File: src/rtl/spi_slave_responder_pkg.sv
// Shared types and constants for the SPI responder and its input synchronizer.
// Mode 0 link: SCLK idles low, data sampled on rise, changed on fall, LSB first.
package spi_slave_responder_pkg;

    localparam int unsigned DefDataWidth  = 8;
    localparam int unsigned DefSyncStages = 2;
    localparam logic        SclkIdle      = 1'b0;

    typedef enum logic [1:0] {
        StWaitIdle = 2'd0,
        StIdle     = 2'd1,
        StActive   = 2'd2
    } state_e;

endpackage

File: src/rtl/spi_slave_responder_input_sync.sv
// Multi-flop synchronizer for SCLK, CS_N and MOSI, plus one-cycle SCLK rise/fall
// pulses derived from the last two synchronized SCLK samples.
module spi_slave_responder_input_sync
    import spi_slave_responder_pkg::*;
#(
    parameter int unsigned SYNC_STAGES = DefSyncStages
) (
    input  logic clk_i,
    input  logic clr_i,
    input  logic sclk_i,
    input  logic cs_n_i,
    input  logic mosi_i,
    output logic sclk_o,
    output logic cs_n_o,
    output logic mosi_o,
    output logic sclk_rise_o,
    output logic sclk_fall_o
);

    logic [SYNC_STAGES-1:0] sclk_q, sclk_d;
    logic [SYNC_STAGES-1:0] cs_n_q, cs_n_d;
    logic [SYNC_STAGES-1:0] mosi_q, mosi_d;
    logic                   sclk_prev_q, sclk_prev_d;

    always_comb begin
        sclk_d      = {sclk_q[SYNC_STAGES-2:0], sclk_i};
        cs_n_d      = {cs_n_q[SYNC_STAGES-2:0], cs_n_i};
        mosi_d      = {mosi_q[SYNC_STAGES-2:0], mosi_i};
        sclk_prev_d = sclk_q[SYNC_STAGES-1];
    end

    // CS_N clears to 0 so a frame already in progress at reset is never taken as idle.
    always_ff @(posedge clk_i) begin
        if (clr_i) begin
            sclk_q      <= {SYNC_STAGES{SclkIdle}};
            cs_n_q      <= '0;
            mosi_q      <= '0;
            sclk_prev_q <= SclkIdle;
        end else begin
            sclk_q      <= sclk_d;
            cs_n_q      <= cs_n_d;
            mosi_q      <= mosi_d;
            sclk_prev_q <= sclk_prev_d;
        end
    end

    assign sclk_o      = sclk_q[SYNC_STAGES-1];
    assign cs_n_o      = cs_n_q[SYNC_STAGES-1];
    assign mosi_o      = mosi_q[SYNC_STAGES-1];
    assign sclk_rise_o = sclk_q[SYNC_STAGES-1] & ~sclk_prev_q;
    assign sclk_fall_o = ~sclk_q[SYNC_STAGES-1] & sclk_prev_q;

endmodule

File: src/rtl/spi_slave_responder.sv
// Mode-0 SPI responder: full-duplex LSB-first words, one-deep TX holding register,
// held RX word with full/overrun flags, all driven from oversampled SPI pins.
module spi_slave_responder
    import spi_slave_responder_pkg::*;
#(
    parameter int unsigned DATA_WIDTH  = DefDataWidth,
    parameter int unsigned SYNC_STAGES = DefSyncStages
) (
    input  logic                  CLK,
    input  logic                  CLR,
    input  logic                  SCLK,
    input  logic                  CS_N,
    input  logic                  MOSI,
    output logic                  MISO,
    input  logic [DATA_WIDTH-1:0] TX_DATA,
    input  logic                  TX_WRITE,
    output logic                  TX_FULL,
    output logic                  TX_UNDERRUN,
    output logic [DATA_WIDTH-1:0] RX_DATA,
    input  logic                  RX_READ,
    output logic                  RX_FULL,
    output logic                  RX_OVERRUN,
    output logic                  BUSY
);

    localparam int unsigned     CntW    = (DATA_WIDTH > 1) ? $clog2(DATA_WIDTH) : 1;
    localparam logic [CntW-1:0] LastBit = CntW'(DATA_WIDTH - 1);

    logic sclk_s, cs_n_s, mosi_s, sclk_rise, sclk_fall;

    spi_slave_responder_input_sync #(
        .SYNC_STAGES (SYNC_STAGES)
    ) u_sync (
        .clk_i       (CLK),
        .clr_i       (CLR),
        .sclk_i      (SCLK),
        .cs_n_i      (CS_N),
        .mosi_i      (MOSI),
        .sclk_o      (sclk_s),
        .cs_n_o      (cs_n_s),
        .mosi_o      (mosi_s),
        .sclk_rise_o (sclk_rise),
        .sclk_fall_o (sclk_fall)
    );

    state_e                state_q, state_d;
    logic [CntW-1:0]       bit_cnt_q, bit_cnt_d;
    logic [DATA_WIDTH-1:0] tx_hold_q, tx_hold_d;
    logic [DATA_WIDTH-1:0] tx_shift_q, tx_shift_d;
    logic [DATA_WIDTH-1:0] rx_shift_q, rx_shift_d;
    logic [DATA_WIDTH-1:0] rx_data_q, rx_data_d;
    logic                  tx_full_q, tx_full_d;
    logic                  tx_underrun_q, tx_underrun_d;
    logic                  rx_full_q, rx_full_d;
    logic                  rx_overrun_q, rx_overrun_d;
    logic                  reload;

    always_comb begin
        state_d       = state_q;
        bit_cnt_d     = bit_cnt_q;
        tx_hold_d     = tx_hold_q;
        tx_shift_d    = tx_shift_q;
        rx_shift_d    = rx_shift_q;
        rx_data_d     = rx_data_q;
        tx_full_d     = tx_full_q;
        tx_underrun_d = tx_underrun_q;
        rx_full_d     = rx_full_q;
        rx_overrun_d  = rx_overrun_q;
        reload        = 1'b0;

        if (RX_READ && rx_full_q) begin
            rx_full_d    = 1'b0;
            rx_overrun_d = 1'b0;
        end

        case (state_q)
            StWaitIdle: begin
                if (cs_n_s) state_d = StIdle;
            end
            StIdle: begin
                if (!cs_n_s) begin
                    state_d   = StActive;
                    bit_cnt_d = '0;
                    reload    = 1'b1;
                end
            end
            StActive: begin
                if (cs_n_s) begin
                    state_d    = StIdle;
                    bit_cnt_d  = '0;
                    tx_shift_d = '0;
                    rx_shift_d = '0;
                end else if (sclk_rise) begin
                    rx_shift_d = {mosi_s, rx_shift_q[DATA_WIDTH-1:1]};
                    if (bit_cnt_q == LastBit) begin
                        bit_cnt_d = '0;
                        rx_data_d = rx_shift_d;
                        rx_full_d = 1'b1;
                        if (rx_full_q && !RX_READ) rx_overrun_d = 1'b1;
                    end else begin
                        bit_cnt_d = bit_cnt_q + CntW'(1);
                    end
                end else if (sclk_fall) begin
                    if (bit_cnt_q == '0) reload = 1'b1;
                    else                 tx_shift_d = tx_shift_q >> 1;
                end
            end
            default: state_d = StWaitIdle;
        endcase

        if (reload) begin
            tx_shift_d = tx_full_q ? tx_hold_q : '0;
            if (tx_full_q) tx_full_d     = 1'b0;
            else           tx_underrun_d = 1'b1;
        end

        // A reload that empties the holding register lets a same-cycle write land.
        if (TX_WRITE && (!tx_full_q || reload)) begin
            tx_hold_d = TX_DATA;
            tx_full_d = 1'b1;
        end
    end

    always_ff @(posedge CLK) begin
        if (CLR) begin
            state_q       <= StWaitIdle;
            bit_cnt_q     <= '0;
            tx_hold_q     <= '0;
            tx_shift_q    <= '0;
            rx_shift_q    <= '0;
            rx_data_q     <= '0;
            tx_full_q     <= 1'b0;
            tx_underrun_q <= 1'b0;
            rx_full_q     <= 1'b0;
            rx_overrun_q  <= 1'b0;
        end else begin
            state_q       <= state_d;
            bit_cnt_q     <= bit_cnt_d;
            tx_hold_q     <= tx_hold_d;
            tx_shift_q    <= tx_shift_d;
            rx_shift_q    <= rx_shift_d;
            rx_data_q     <= rx_data_d;
            tx_full_q     <= tx_full_d;
            tx_underrun_q <= tx_underrun_d;
            rx_full_q     <= rx_full_d;
            rx_overrun_q  <= rx_overrun_d;
        end
    end

    assign BUSY        = (state_q == StActive);
    assign MISO        = (state_q == StActive) & tx_shift_q[0];
    assign TX_FULL     = tx_full_q;
    assign TX_UNDERRUN = tx_underrun_q;
    assign RX_DATA     = rx_data_q;
    assign RX_FULL     = rx_full_q;
    assign RX_OVERRUN  = rx_overrun_q;

endmodule

File: config.mk
export PLATFORM = asap7
export DESIGN_NAME = spi_slave_responder
export DESIGN_NICKNAME = d
export VERILOG_FILES = /design/src/rtl/spi_slave_responder_pkg.sv /design/src/rtl/spi_slave_responder_input_sync.sv /design/src/rtl/spi_slave_responder.sv
export SDC_FILE = /design/constraint.sdc
export NUM_CORES = 1
export LEC_CHECK = 0
export BUFFER_PORTS_ARGS = -buffer_cell BUFx4_ASAP7_75t_R
export CORE_MARGIN = 1
export CORE_UTILIZATION = 35
export CORNER = BC
export CTS_CLUSTER_SIZE = 40
export DETAILED_ROUTE_END_ITERATION = 12
export PLACE_DENSITY = 0.55
export SYNTH_ARGS = -nofsm -noshare
export SYNTH_HDL_FRONTEND = slang
export SYNTH_SLANG_ARGS = --single-unit
File: constraint.sdc
# times in ps, capacitances in fF
create_clock -name CLK -period 264 [get_ports CLK]
set_clock_uncertainty 15 [all_clocks]
set_input_delay 26.4 -clock CLK [delete_from_list [all_inputs] [get_ports CLK]]
set_output_delay 26.4 -clock CLK [all_outputs]
set_load 1 [all_outputs]
File: asap7_excerpts/config.mk
# From asap7/config.mk (excerpt)
# A value set with ?= is a default, which the design's own settings replace.
export DONT_USE_CELLS          = *x1p*_ASAP7* *xp*_ASAP7*
export DONT_USE_CELLS          += SDF* ICG*
export IO_PLACER_H             ?= M4
export IO_PLACER_V             ?= M5
export MIN_ROUTING_LAYER       ?= M2
export MIN_CLK_ROUTING_LAYER   ?= M4
export MAX_ROUTING_LAYER       ?= M7
File: asap7_excerpts/tech.lef
# From asap7/lef/asap7_tech_1x_201209.lef (excerpt)
LAYER M1
  TYPE ROUTING ;
  DIRECTION VERTICAL ;
  PITCH 0.036 ;
  WIDTH 0.018 ;
END M1
LAYER M2
  TYPE ROUTING ;
  DIRECTION HORIZONTAL ;
  WIDTH 0.018 ;
  PITCH 0.045 0.036 ;
END M2
LAYER M3
  TYPE ROUTING ;
  DIRECTION VERTICAL ;
  PITCH 0.036 ;
  WIDTH 0.018 ;
END M3
LAYER M4
  TYPE ROUTING ;
  DIRECTION HORIZONTAL ;
  PITCH 0.048 ;
  WIDTH 0.024 ;
END M4
LAYER M5
  TYPE ROUTING ;
  DIRECTION VERTICAL ;
  PITCH 0.048 ;
  WIDTH 0.024 ;
END M5
LAYER M6
  TYPE ROUTING ;
  DIRECTION HORIZONTAL ;
  PITCH 0.064 ;
  WIDTH 0.032 ;
END M6
LAYER M7
  TYPE ROUTING ;
  DIRECTION VERTICAL ;
  PITCH 0.064 ;
  WIDTH 0.032 ;
  TYPE ROUTING ;
  DIRECTION VERTICAL ;
END M7
# From asap7/lef/asap7sc7p5t_28_R_1x_220121a.lef (excerpt)
SITE asap7sc7p5t
  CLASS CORE ;
  SIZE 0.054 BY 0.270 ;
END asap7sc7p5t
File: asap7_excerpts/setRC.tcl
# From asap7/setRC.tcl (excerpt)
# kohm/um and fF/um, for estimates until the routed wires are extracted.
set_layer_rc -layer M2 -resistance 4.62311E-02 -capacitance 1.84542E-01
set_layer_rc -layer M3 -resistance 3.63251E-02 -capacitance 1.53955E-01
set_layer_rc -layer M4 -resistance 2.03083E-02 -capacitance 1.89434E-01
set_layer_rc -layer M5 -resistance 1.93005E-02 -capacitance 1.71593E-01
set_layer_rc -layer M6 -resistance 1.18619E-02 -capacitance 1.76146E-01
set_layer_rc -layer M7 -resistance 1.25311E-02 -capacitance 1.47030E-01
set_wire_rc -signal -resistance 3.23151E-02 -capacitance 1.73323E-01
set_wire_rc -clock -resistance 5.13971E-02 -capacitance 1.44549E-01
File: asap7_excerpts/cells.lib
/* Excerpt of the cell library that the flow read, with its values unchanged. It holds, for a
   selection of cell families, the type with the most total area after synthesis (run 1). Some cells
   of the worst setup path after layout (run 1) are included. Some of that path's arcs have their
   delay table, with only the index points near the path's slews and loads. Units and nominal
   conditions, the same in each file, are given once. Everything else is left out. */
/* asap7/lib/NLDM/asap7sc7p5t_AO_RVT_FF_nldm_211120.lib.gz */
library (asap7sc7p5t_AO_RVT_FF_nldm_211120) {
  delay_model : table_lookup;
  capacitive_load_unit (1,ff);
  leakage_power_unit : "1pW";
  time_unit : "1ps";
  voltage_unit : "1V";
  nom_temperature : 0;
  nom_voltage : 0.77;
  operating_conditions (PVT_0P77V_0C) {
    process : 1;
    temperature : 0;
    voltage : 0.77;
  }
  lu_table_template (delay_template_7x7_x1) {
    variable_1 : input_net_transition;
    variable_2 : total_output_net_capacitance;
  }
  cell (AOI21x1_ASAP7_75t_R) {
    area : 0.11664;
    pin (Y) {
      direction : output;
      function : "(!A1 * !B) + (!A2 * !B)";
      timing () {
        related_pin : "A2";
        timing_sense : negative_unate;
        timing_type : combinational;
        cell_fall (delay_template_7x7_x1) {
          index_1 ("20, 40, 80, 160");
          index_2 ("0.36, 0.72, 1.44, 2.88");
          values ( \
            "7.27869, 8.257, 10.0469, 13.3079", \
            "8.80713, 10.0276, 12.2812, 16.0728", \
            "10.6259, 12.1806, 15.0858, 19.9442", \
            "12.4408, 14.5163, 18.3379, 24.6605" \
          );
        }
      }
    }
    pin (A1) {
      direction : input;
      capacitance : 1.23979;
    }
    pin (A2) {
      direction : input;
      capacitance : 1.08977;
    }
    pin (B) {
      direction : input;
      capacitance : 1.24162;
    }
  }
  cell (AOI221x1_ASAP7_75t_R) {
    area : 0.20412;
    leakage_power () {
      value : 61.2019;
    }
    pin (Y) {
      direction : output;
      function : "(!A1 * !B1 * !C) + (!A1 * !B2 * !C) + (!A2 * !B1 * !C) + (!A2 * !B2 * !C)";
    }
    pin (A1) {
      direction : input;
      capacitance : 0.975663;
    }
    pin (A2) {
      direction : input;
      capacitance : 0.929709;
    }
    pin (B1) {
      direction : input;
      capacitance : 0.978058;
    }
    pin (B2) {
      direction : input;
      capacitance : 0.937198;
    }
    pin (C) {
      direction : input;
      capacitance : 0.953341;
    }
  }
}
/* asap7/lib/NLDM/asap7sc7p5t_INVBUF_RVT_FF_nldm_220122.lib.gz */
library (asap7sc7p5t_INVBUF_RVT_FF_nldm_211120) {
  lu_table_template (delay_template_7x7_x1) {
    variable_1 : input_net_transition;
    variable_2 : total_output_net_capacitance;
  }
  cell (BUFx2_ASAP7_75t_R) {
    area : 0.0729;
    pin (Y) {
      direction : output;
      function : "A";
      timing () {
        related_pin : "A";
        timing_sense : positive_unate;
        timing_type : combinational;
        cell_rise (delay_template_7x7_x1) {
          index_1 ("5, 10, 20");
          index_2 ("1.44, 2.88, 5.76");
          values ( \
            "12.833, 15.1458, 19.2469", \
            "14.375, 16.6819, 20.7855", \
            "17.1077, 19.4002, 23.4934" \
          );
        }
      }
    }
    pin (A) {
      direction : input;
      capacitance : 0.577042;
    }
  }
  cell (INVx8_ASAP7_75t_R) {
    area : 0.1458;
    pin (Y) {
      direction : output;
      function : "!A";
      timing () {
        related_pin : "A";
        timing_sense : negative_unate;
        timing_type : combinational;
        cell_fall (delay_template_7x7_x1) {
          index_1 ("40, 80");
          index_2 ("5.76, 11.52");
          values ( \
            "9.21473, 13.0636", \
            "11.3809, 16.4368" \
          );
        }
      }
    }
    pin (A) {
      direction : input;
      capacitance : 5.12139;
    }
  }
}
/* asap7/lib/NLDM/asap7sc7p5t_SIMPLE_RVT_FF_nldm_211120.lib.gz */
library (asap7sc7p5t_SIMPLE_RVT_FF_nldm_250407) {
  lu_table_template (delay_template_7x7) {
    variable_1 : input_net_transition;
    variable_2 : total_output_net_capacitance;
  }
  cell (NOR2x1_ASAP7_75t_R) {
    area : 0.08748;
    cell_leakage_power : 45.8729;
    leakage_power () {
      value : 45.8729;
    }
    pin (Y) {
      direction : output;
      function : "(!A * !B)";
    }
    pin (A) {
      direction : input;
      capacitance : 1.08944;
    }
    pin (B) {
      direction : input;
      capacitance : 1.10419;
    }
  }
  cell (OR5x1_ASAP7_75t_R) {
    area : 0.11664;
    pin (Y) {
      direction : output;
      function : "(A) + (B) + (C) + (D) + (E)";
      timing () {
        related_pin : "A";
        timing_sense : positive_unate;
        timing_type : combinational;
        cell_fall (delay_template_7x7) {
          index_1 ("5, 10, 20, 40");
          index_2 ("2.88, 5.76");
          values ( \
            "33.1568, 41.6579", \
            "34.1527, 42.6577", \
            "36.6507, 45.1517", \
            "41.723, 50.2192" \
          );
        }
      }
    }
    pin (A) {
      direction : input;
      capacitance : 0.56734;
    }
    pin (B) {
      direction : input;
      capacitance : 0.522478;
    }
    pin (C) {
      direction : input;
      capacitance : 0.520474;
    }
    pin (D) {
      direction : input;
      capacitance : 0.52088;
    }
    pin (E) {
      direction : input;
      capacitance : 0.561649;
    }
  }
}
/* asap7/lib/NLDM/asap7sc7p5t_SEQ_RVT_FF_nldm_220123.lib */
library (asap7sc7p5t_SEQ_RVT_FF_nldm_220123) {
  lu_table_template (delay_template_7x7) {
    variable_1 : input_net_transition;
    variable_2 : total_output_net_capacitance;
  }
  cell (DFFHQNx1_ASAP7_75t_R) {
    area : 0.2916;
    leakage_power () {
      value : 150.698;
    }
    pin (QN) {
      direction : output;
      function : "IQN";
      timing () {
        related_pin : "CLK";
        timing_sense : non_unate;
        timing_type : rising_edge;
        cell_rise (delay_template_7x7) {
          index_1 ("20, 40, 80");
          index_2 ("5.76, 11.52");
          values ( \
            "55.7888, 71.7458", \
            "59.4977, 75.4545", \
            "64.3239, 80.2705" \
          );
        }
      }
    }
    pin (CLK) {
      direction : input;
      capacitance : 0.52201;
    }
    pin (D) {
      direction : input;
      capacitance : 0.62135;
    }
    ff (IQN,IQNN) {
      clocked_on : "CLK";
      next_state : "!D";
    }
  }
}
# Use of the excerpt's cells after synthesis (run 1)
[synth_cells_by_type]
columns = ["cell", "count", "total_area_um2"]
rows = [
  ["DFFHQNx1", 47, 13.705],
  ["AOI221x1", 11, 2.245],
  ["NOR2x1", 19, 1.662],
  ["AOI21x1", 5, 0.583],
  ["BUFx2", 5, 0.364],
  ["OR5x1", 2, 0.233],
  ["INVx8", 1, 0.146],
  ["types not in the excerpt (22)", 110, 10.862],
  ["total", 200, 29.802],
]

# Slew, load and delay along the final worst setup path (run 1)
# Extracted parasitics: loads include the wires, and delays are computed at the effective capacitance, not at the whole load.
[layout_launch]
kind = "reg-to-reg"
launch_clock_arrival_ps = 41.3
[layout_path_arcs]
columns = ["cell", "arc", "edge_in_out", "wire_delay_in_ps", "in_slew_ps", "fanout", "output_load_fF", "cell_delay_ps"]
rows = [
  ["DFFHQNx1", "CLK->QN", "rise->rise", 0.0, 33.0, 8, 10.82, 71.8],
  ["INVx8", "A->Y", "rise->fall", 0.9, 73.7, 10, 7.79, 12.5],
  ["OR5x1", "A->Y", "fall->fall", 0.4, 18.7, 4, 4.34, 40.4],
  ["NOR2x2", "A->Y", "fall->rise", 0.4, 31.5, 18, 16.82, 30.9],
  ["AOI21x1", "A2->Y", "rise->fall", 5.2, 60.1, 1, 1.09, 12.4],
  ["AOI211x1", "C->Y", "fall->rise", 0.1, 16.4, 1, 0.61, 11.0],
  ["BUFx2", "A->Y", "rise->rise", 0.0, 19.1, 1, 0.70, 15.7],
]
[layout_path_end]
arrival_ps = 243.0
required_ps = 282.8
slack_ps = 39.8

==> results of run 1 <==
==> routing by layer <==
metal | part of all wire | wire (um) | global-route usage
M5 | 0.045 | 22 | 0.0194
M3 | 0.46 | 223 | 0.0956
M2 | 0.44 | 214 | 0.115
M4 | 0.055 | 27 | 0.0184
M7 | 0 | 0 | 0
M6 | 0 | 0 | 0
==> kinds of logic (layout without fill, tap and decap cells) <==
logic type             after synthesis  count (layout)  share of synthesized area
AND/OR/NAND/NOR                     65              65                      0.204
AO/OA/AOI/OAI                       56              56                      0.266
flip-flops                          47              47                      0.460
buffers and inverters               32              88                     0.0705
==> area by class of cell <==
type	instances	area share
inverter	23	0.0315
timing repair buffer	57	0.137
tap	66	0.0527
clock buffer	6	0.0164
clock inverter	2	0.00479
sequential	47	0.375
multi-input combinational	121	0.383
==> metrics by stage <==
step | hold slack, ps | instances
2_1_floorplan | 12.3 | 200
3_3_place_gp | 18.2 | 287
6_report | 4.56 | 322
5_1_grt | 4.86 | 322
4_1_cts | 1.47 | 321
3_5_place_dp | 18.3 | 287
==> power by group through the flow <==
stage / registers [W] / clock network [W] / logic, W
2_1_floorplan: 0.000291 / 0 / 0.0000301
3_3_place_gp: 0.000293 / 0 / 0.0000391
3_5_place_dp: 0.000293 / 0 / 0.0000389
4_1_cts: 0.000283 / 0.000154 / 0.0000482
5_1_grt: 0.000284 / 0.000160 / 0.0000511
6_report: 0.000283 / 0.000151 / 0.0000483
==> cell usage after synthesis (all sizes together) <==
cell	number	area, um^2
AO21	7	0.612
OA211	11	1.28
OR2	6	0.525
OA31	2	0.437
OA222	2	0.350
OA21	4	0.408
OAI21	3	0.350
AOI211	2	0.350
OR5	2	0.233
AOI221	11	2.25
BUF	9	0.948
INV	23	1.15
AND2	15	1.31
OR4	1	0.102
AOI21	5	0.583
DFFHQN	47	13.7
AO33	1	0.146
NOR2	20	1.81
AND3	3	0.262
OAI22	8	1.17
OR3	4	0.379
NAND2	12	1.05
AND4	1	0.102
AND5	1	0.292
==> worst max-delay path by stage <==
| stage | startpoint | to | slack, ps | cells after the start |
|---|---|---|---|---|
| final | u_sync.cs_n_q[1] | RX_OVERRUN | 40 | 6 |
| after global routing | u_sync.cs_n_q[1] | RX_OVERRUN | 31 | 6 |
| after CTS | u_sync.cs_n_q[1] | RX_OVERRUN | 40 | 6 |
| after detailed placement | u_sync.cs_n_q[1] | RX_DATA[2] | 50 | 5 |
| after global placement | u_sync.cs_n_q[1] | RX_DATA[2] | 54 | 5 |
| after floorplan | state_q[0] | RX_DATA[0] | 65 | 6 |
==> flip-flops by register name, summed over array words and instances, names as in the netlist <==
register            flops
TX_UNDERRUN             1
RX_DATA                 8
RX_OVERRUN              1
u_sync.sclk_q           2
RX_FULL                 1
u_sync.mosi_q           2
u_sync.cs_n_q           2
state_q                 2
rx_shift_q              7
bit_cnt_q               3
TX_FULL                 1
tx_shift_q              8
tx_hold_q               8
u_sync.sclk_prev_q      1
==> timing repair <==
action | in CTS | in global routing
hold buffers | 26 | 1
hold endpoints to repair | 27 | 1
endpoints found under the setup margin | 0 | 0
==> critical path: cells and delay by family (launching register included) <==
kind / cells / cell delay [ps]
buffers and inverters: 2 / 28
and+or+nand+nor: 2 / 71
AOI/OAI and AO/OA: 2 / 23
DFF: 1 / 72
==> flow_summary.ini, run 1 <==
[outcome]
outcome = complete, no violations

[placement]
dp_slack_ps = 50.1
placed_area_um2 = 33.8
hpwl_um = 341
gp_congestion = 0.518
io_buffers = 28

[min_path]
hold_end = TX_FULL
hp-start = CLR
hold_class = primary input to flip-flop
hold_depth = 3

[critical_path]
required_ps = 283
rr_worst_depth = 6
cp_max_fo = 18
critical_path_class = flip-flop to flip-flop
slowest_stage = DFFHQNx1
r2r-start = u_sync.cs_n_q[1]
crit_arrival_ps = 243
crit_chain = INVx8 > OR5x1 > NOR2x2 > AOI21x1 > AOI211x1 > BUFx2
crit_path_end_kind = flip-flop
reg2reg_to = RX_OVERRUN
slowest_delay_ps = 72
timing.reg2reg.setup_slack_ps = 40
cp-start-kind = flip-flop

[power_and_ir_drop]
power.switching_w = 0.000124
p_clk_frac = 0.313
switching_share = 0.257
internal_power_w = 0.000358
power_density_mw_per_mm2 = 13200
power_w = 0.000482
power_frac_comb = 0.100
ir_drop_v = 0.00309
leakage_nw = 21.8
seqPwrFrac = 0.586

[floorplan]
die_h_um = 11.2
die_w_um = 11.2
rows = 33
dieArea_um2 = 126
ios = 29
start_util = 0.364
core_area_um2 = 81.8

[global_route]
grt_pass1_wl_um = 826
first_global_vias = 1891
grtUsageTotal = 0.0507
grt-ovfl-total = 0
grt_max_degree = 25

[yosys]
synth_cell_types = 29
synth_area_um2 = 29.8
synth_seq_area_share = 0.460
avgSynthCellArea_um2 = 0.149
synth_nets = 215
synthCells = 200
synth-seq-cells = 47
ys_warn_count = 1

[cts]
clk_path_buf_depth = 2
clk_pin_slew_ps = 33
postCtsSetupBuffers = 0
numCtsBuffers = 5
cts_num_sinks = 47
cts_resized = 0
root_buffer = BUFx2
cts_tree = built
clock_latency_ps = 43
htreeDepth = 2

[sta]
report.final.slew_viol_count = 0
hold_viol = 0
fin_setup_tns_ps = 0
period_minus_slack_ps = 224
max_freq_mhz = 4460
rsz0062_at_grt = no
worst_slew_pin_slew_ps = 73.7
setup_slack_ps = 39.8
setup-violations-final = 0
fin_crit_sh = 0.849
max_slew_margin = 0.770

[detailed_routing]
via_per_inst = 5.98
drtIter0Drc = 18
drc = 0
dr.pass1.iters = 3
via_count = 1925
routed_wirelength_um = 487
wl_per_cell_um = 1.51
drtAntennaViolNets = 0

[run]
cap_violations = 0

[layout]
multiInputGateArea_um2 = 14.0
drive_above_1_share = 0.445
final_cell_mix = 47 x DFFHQNx1, 32 x BUFx2, 28 x BUFx4
area_growth_pct = 22.6
fin_area_um2 = 36.6
n_antenna_cell = 0
n_fill_cell = 425
regArea_um2 = 13.7
final_common_cell = DFFHQNx1
fin_nets = 270
final_util = 0.447
No activity file was read; power rests on OpenSTA's default activity.
==> inputs of run 2 (changes only) <==
- ABC_AREA: default -> 1
- PLACE_DENSITY: 0.55 -> 0.54
- clock period: 264 -> 210 ps (I/O delays scaled with it)
==> flow_summary.ini, run 2 <==
[outcome]
outcome = complete, no violations

[detailed_routing]
wl_m2_um = 240
via_per_inst = 5.00
routed_wirelength_um = 504
via_count = 2086
dr.pass1.iters = 3
wl_m4_um = 28
drtIter0Drc = 16
wl_m3_um = 216
drc = 0
drtAntennaViolNets = 0
wl_per_cell_um = 1.21

[cts]
root_buffer = BUFx2
clk_pin_slew_ps = 34
clock_latency_ps = 42
clk_path_buf_depth = 2
numCtsBuffers = 5
htreeDepth = 2
cts_tree = built
cts_num_sinks = 47

[yosys]
synth_nets = 292
synth.most_common_cell = INVx1
synthArstFlopShare = 0
ys_top_cells_by_area = DFFHQNx1 41%, NOR2x1 10%, OAI21x1 7.9%, INVx1 7.1%, NAND2x1 6.2%
yosysTopAreaCell = DFFHQNx1
synth_seq_area_share = 0.405
synth_top_area_frac = 0.405
synthCells = 277
avgSynthCellArea_um2 = 0.122
ys_warn_count = 1
synth_area_um2 = 33.8
synth-seq-cells = 47
synth_cell_types = 26
yosys-top-cells-count = 55 x INVx1, 47 x DFFHQNx1, 40 x NOR2x1
synthFlopType = DFFHQNx1

[sta]
worst_slew_pin_slew_ps = 98.6
max_slew_margin = 0.692
fin_crit_sh = 0.962
hold_viol = 0
report.final.slew_viol_count = 0
max_freq_mhz = 4950
fin_setup_tns_ps = 0
period_minus_slack_ps = 202
setup-violations-final = 0
setup_slack_ps = 8.06

[placement]
dp_slack_ps = 4.36
io_buffers = 28
dp.cells = 383
hpwl_um = 380
gp_congestion = 0.506

[layout]
final_util = 0.443
final_common_cell = INVx1
area_growth_pct = 24.4
instances_no_fill = 417
n_antenna_cell = 0
fin_nets = 359
final_cell_mix = 53 x INVx1, 46 x DFFHQNx1, 40 x NOR2x1
drive_above_1_share = 0.368

[floorplan]
ios = 29
core_area_um2 = 95.0
start_util = 0.356
dieArea_um2 = 140
die_h_um = 11.8
rows = 36
die_w_um = 11.8

[power_and_ir_drop]
p_clk_frac = 0.277
leakage_nw = 26.7
internal_power_w = 0.000444
power_density_mw_per_mm2 = 14700
ir_drop_v = 0.00390
power.switching_w = 0.000173
power_frac_comb = 0.147
seqPwrFrac = 0.576
switching_share = 0.280

[min_path]
hold_end = tx_hold_q[3]
hold_depth = 5
hold_class = primary input to flip-flop
hp-start = TX_DATA[3]

[run]
cap_violations = 0

[critical_path]
crit_path_end_kind = flip-flop
reg2reg_to = tx_shift_q[6]
cp-start-kind = flip-flop
rr_worst_depth = 8
crit_arrival_ps = 219
timing.reg2reg.setup_slack_ps = 8
r2r-start = state_q[0]
cp_max_fo = 6
cp-startpoint = state_q[0]
critical_path_class = flip-flop to flip-flop
required_ps = 227

[global_route]
first_global_vias = 2022
grtUsageTotal = 0.0482
grt_max_degree = 17
grt_pass1_wl_um = 878
grt-ovfl-total = 0
run 2: power groups by stage:
stage	logic, W	registers, W	clock network, W
2_1_floorplan	0.0000624	0.000368	0
3_3_place_gp	0.0000802	0.000368	0
3_5_place_dp	0.0000803	0.000368	0
4_1_cts	0.0000887	0.000356	0.000176
5_1_grt	0.0000958	0.000356	0.000185
6_report	0.0000906	0.000356	0.000171
run 2: cells by family after synthesis:
logic type	count (synthesis)	synth area share
buffers and inverters	69	0.109
AND/OR/NAND/NOR	100	0.279
flip-flops	47	0.405
AO/OA/AOI/OAI	61	0.207
run 2: how the worst max path moves through the flow:
| stage | endpoint | slack (ps) | depth (start not counted) |
|---|---|---|---|
| after global routing | tx_shift_q[3] | -0.2 | 9 |
| after CTS | tx_shift_q[5] | 0.6 | 10 |
| final | tx_shift_q[6] | 8 | 8 |
| after global placement | tx_shift_q[3] | 5 | 10 |
| after detailed placement | tx_shift_q[5] | 4 | 10 |
| after floorplan | tx_hold_q[6] | 11 | 8 |
run 2: layout make-up:
| type | count | area, um^2 |
|---|---|---|
| Clock buffer | 6 | 0.481 |
| Multi-Input combinational cell | 161 | 16.5 |
| Tap cell | 72 | 2.10 |
| Clock inverter | 2 | 0.190 |
| Fill cell | 477 | 52.9 |
| Inverter | 58 | 2.61 |
| Timing Repair Buffer | 71 | 6.49 |
| Sequential cell | 47 | 13.7 |
run 2: timing repair:
item | in CTS | in global routing
pin swaps | 0 | 3
setup buffers | 0 | 5
endpoints found under the hold margin | 20 | 1
setup endpoints to repair | 1 | 16
gates resized for setup | 2 | 3
hold buffers | 20 | 1
run 2: layer usage:
metal  vias to the layer above  GRT usage  part of all wire
M4                          14     0.0183             0.056
M6                           0          0                 0
M7                           -          0                 0
M3                          46     0.0887              0.43
M5                           0     0.0151             0.036
M1                         973          -                 -
M2                        1053      0.115              0.48
run 2: worst max-delay path, cell delays in order, from the launching register on:
cell	delay, ps
DFFHQNx2	58
NAND3x2	19
INVx1	12
AOI21x1	26
INVx2	17
BUFx3	18
AOI21x1	9
NOR2x1	10
NOR2x1	8
run 2: stage by stage:
step	hold WS (ps)	area, um^2	total power, W
final	1.74	42.1	0.000617
after global routing	0.224	42.1	0.000637
after CTS	0.192	41.5	0.000620
after detailed placement	18.1	39.3	0.000449
after global placement	18.0	39.3	0.000449
after floorplan	8.15	33.8	0.000430
==> inputs of run 3 (changes only) <==
- ABC_AREA: 1 -> default
- PLACE_DENSITY: 0.54 -> 0.55
- SLEW_MARGIN: default -> 10
==> flow_summary.ini, run 3 (synthesis results as in run 1) <==
[outcome]
outcome = complete, no violations

[detailed_routing]
via_count = 1974
via_per_inst = 5.86
routed_wirelength_um = 507
drc = 0
drtAntennaViolNets = 0
dr.pass1.iters = 2
drtIter0Drc = 61
wl_per_cell_um = 1.50

[sta]
report.final.slew_viol_count = 0
setup_slack_ps = 6.43
rsz0062_at_grt = no
max_freq_mhz = 4910
period_minus_slack_ps = 204
worst_slew_pin_slew_ps = 71.0
hold_viol = 0
fin_setup_tns_ps = 0
fin_crit_sh = 0.969
setup-violations-final = 0
max_slew_margin = 0.778

[placement]
gp_congestion = 0.529
io_buffers = 28
dp_slack_ps = 7.16
placed_area_um2 = 34.6
hpwl_um = 349

[global_route]
grtUsageTotal = 0.0531
first_global_vias = 1936
grt_max_degree = 24
grt-ovfl-total = 0
grt_pass1_wl_um = 859

[layout]
fin_area_um2 = 37.6
n_fill_cell = 418
final_cell_mix = 46 x DFFHQNx1, 39 x BUFx2, 28 x BUFx4
final_util = 0.460
n_antenna_cell = 0
drive_above_1_share = 0.483
final_common_cell = DFFHQNx1
fin_nets = 286
area_growth_pct = 26.3

[floorplan]
dieArea_um2 = 126
ios = 29
core_area_um2 = 81.8
start_util = 0.364
die_w_um = 11.2
rows = 33
die_h_um = 11.2

[cts]
htreeDepth = 2
numCtsBuffers = 5
cts_num_sinks = 47
clock_latency_ps = 41
clk_path_buf_depth = 2
clk_pin_slew_ps = 31
cts_tree = built
root_buffer = BUFx2

[power_and_ir_drop]
power_density_mw_per_mm2 = 15200
power_w = 0.000570
ir_drop_v = 0.00289
leakage_nw = 23.1

[min_path]
hold_class = primary input to flip-flop

[critical_path]
crit_arrival_ps = 222
cp-start-kind = flip-flop
crit_path_end_kind = flip-flop
cp_max_fo = 8
critical_path_class = flip-flop to flip-flop
required_ps = 229

[run]
cap_violations = 0
==> run 3: changes by cell type in the layout (fill, tap and decap cells not counted), moves of 7 or more <==
| cell | delta |
|---|---|
| AND2x2 | -8 |
| NOR2x1 | -21 |
| AOI21x1 | -10 |
| OAI22x1 | +8 |
| OAI21x1 | -20 |
| OA211x2 | +9 |
| BUFx3 | -7 |
| BUFx2 | +13 |
| INVx1 | -34 |
| NAND2x1 | -11 |
| AOI221x1 | +11 |
==> run 3: worst paths after layout <==
kind | start | slack [ps] | end | depth (start not counted)
max | state_q[1] | 6 | tx_hold_q[6] | 6
min | RX_READ | 2 | RX_OVERRUN | 4
max reg2reg | state_q[1] | 6 | tx_hold_q[6] | 6
min reg2reg | u_sync.sclk_q[0] | 16 | u_sync.sclk_q[1] | 1
==> run 3: power breakdown <==
group          leakage, nW  internal (W)  switching (W)
sequential            7.73      0.000346     0.00000742
combinational         15.1     0.0000364      0.0000320
clock                0.310     0.0000413       0.000107
total                 23.1      0.000424       0.000146
==> run 3: metrics by stage <==
step | cells | hold WS [ps]
floorplan | 200 | 6.90
global placement | 296 | 18.4
detailed placement | 296 | 18.3
CTS | 335 | 0.925
global route | 337 | 0.805
finish | 337 | 1.67
==> run 3: cell type report <==
class	instances	area, um^2	share of cell area
clock inverters	1	0.0729	0.00194
clock buffers	6	0.437	0.0116
multi-input cells	121	14.0	0.372
well taps	66	1.92	0.0511
flip-flops and latches	47	13.7	0.365
repair buffers	73	6.31	0.168
inverters	23	1.15	0.0306
==> run 3: metal layers <==
metal	vias up	routed length [um]	global-route usage
M1	838	-	-
M2	1057	226	0.122
M3	53	234	0.0981
M4	26	27	0.0219
M5	0	19	0.0188
M6	0	0	0
M7	-	0	0
==> run 3: repair_timing <==
item                                    in CTS  in global routing
setup buffers                                0                  1
hold buffers                                32                  1
endpoints found under the setup margin       0                 10
hold endpoints to repair                    13                  1
resized for setup                            0                  2
==> run 3: critical path: stages (launching register included) <==
cell and delay, ps:
DFFHQNx1 48, INVx1 15, AND5x2 36, OA21x2 23, OAI21x1 23, AOI221x1 16
BUFx2 17
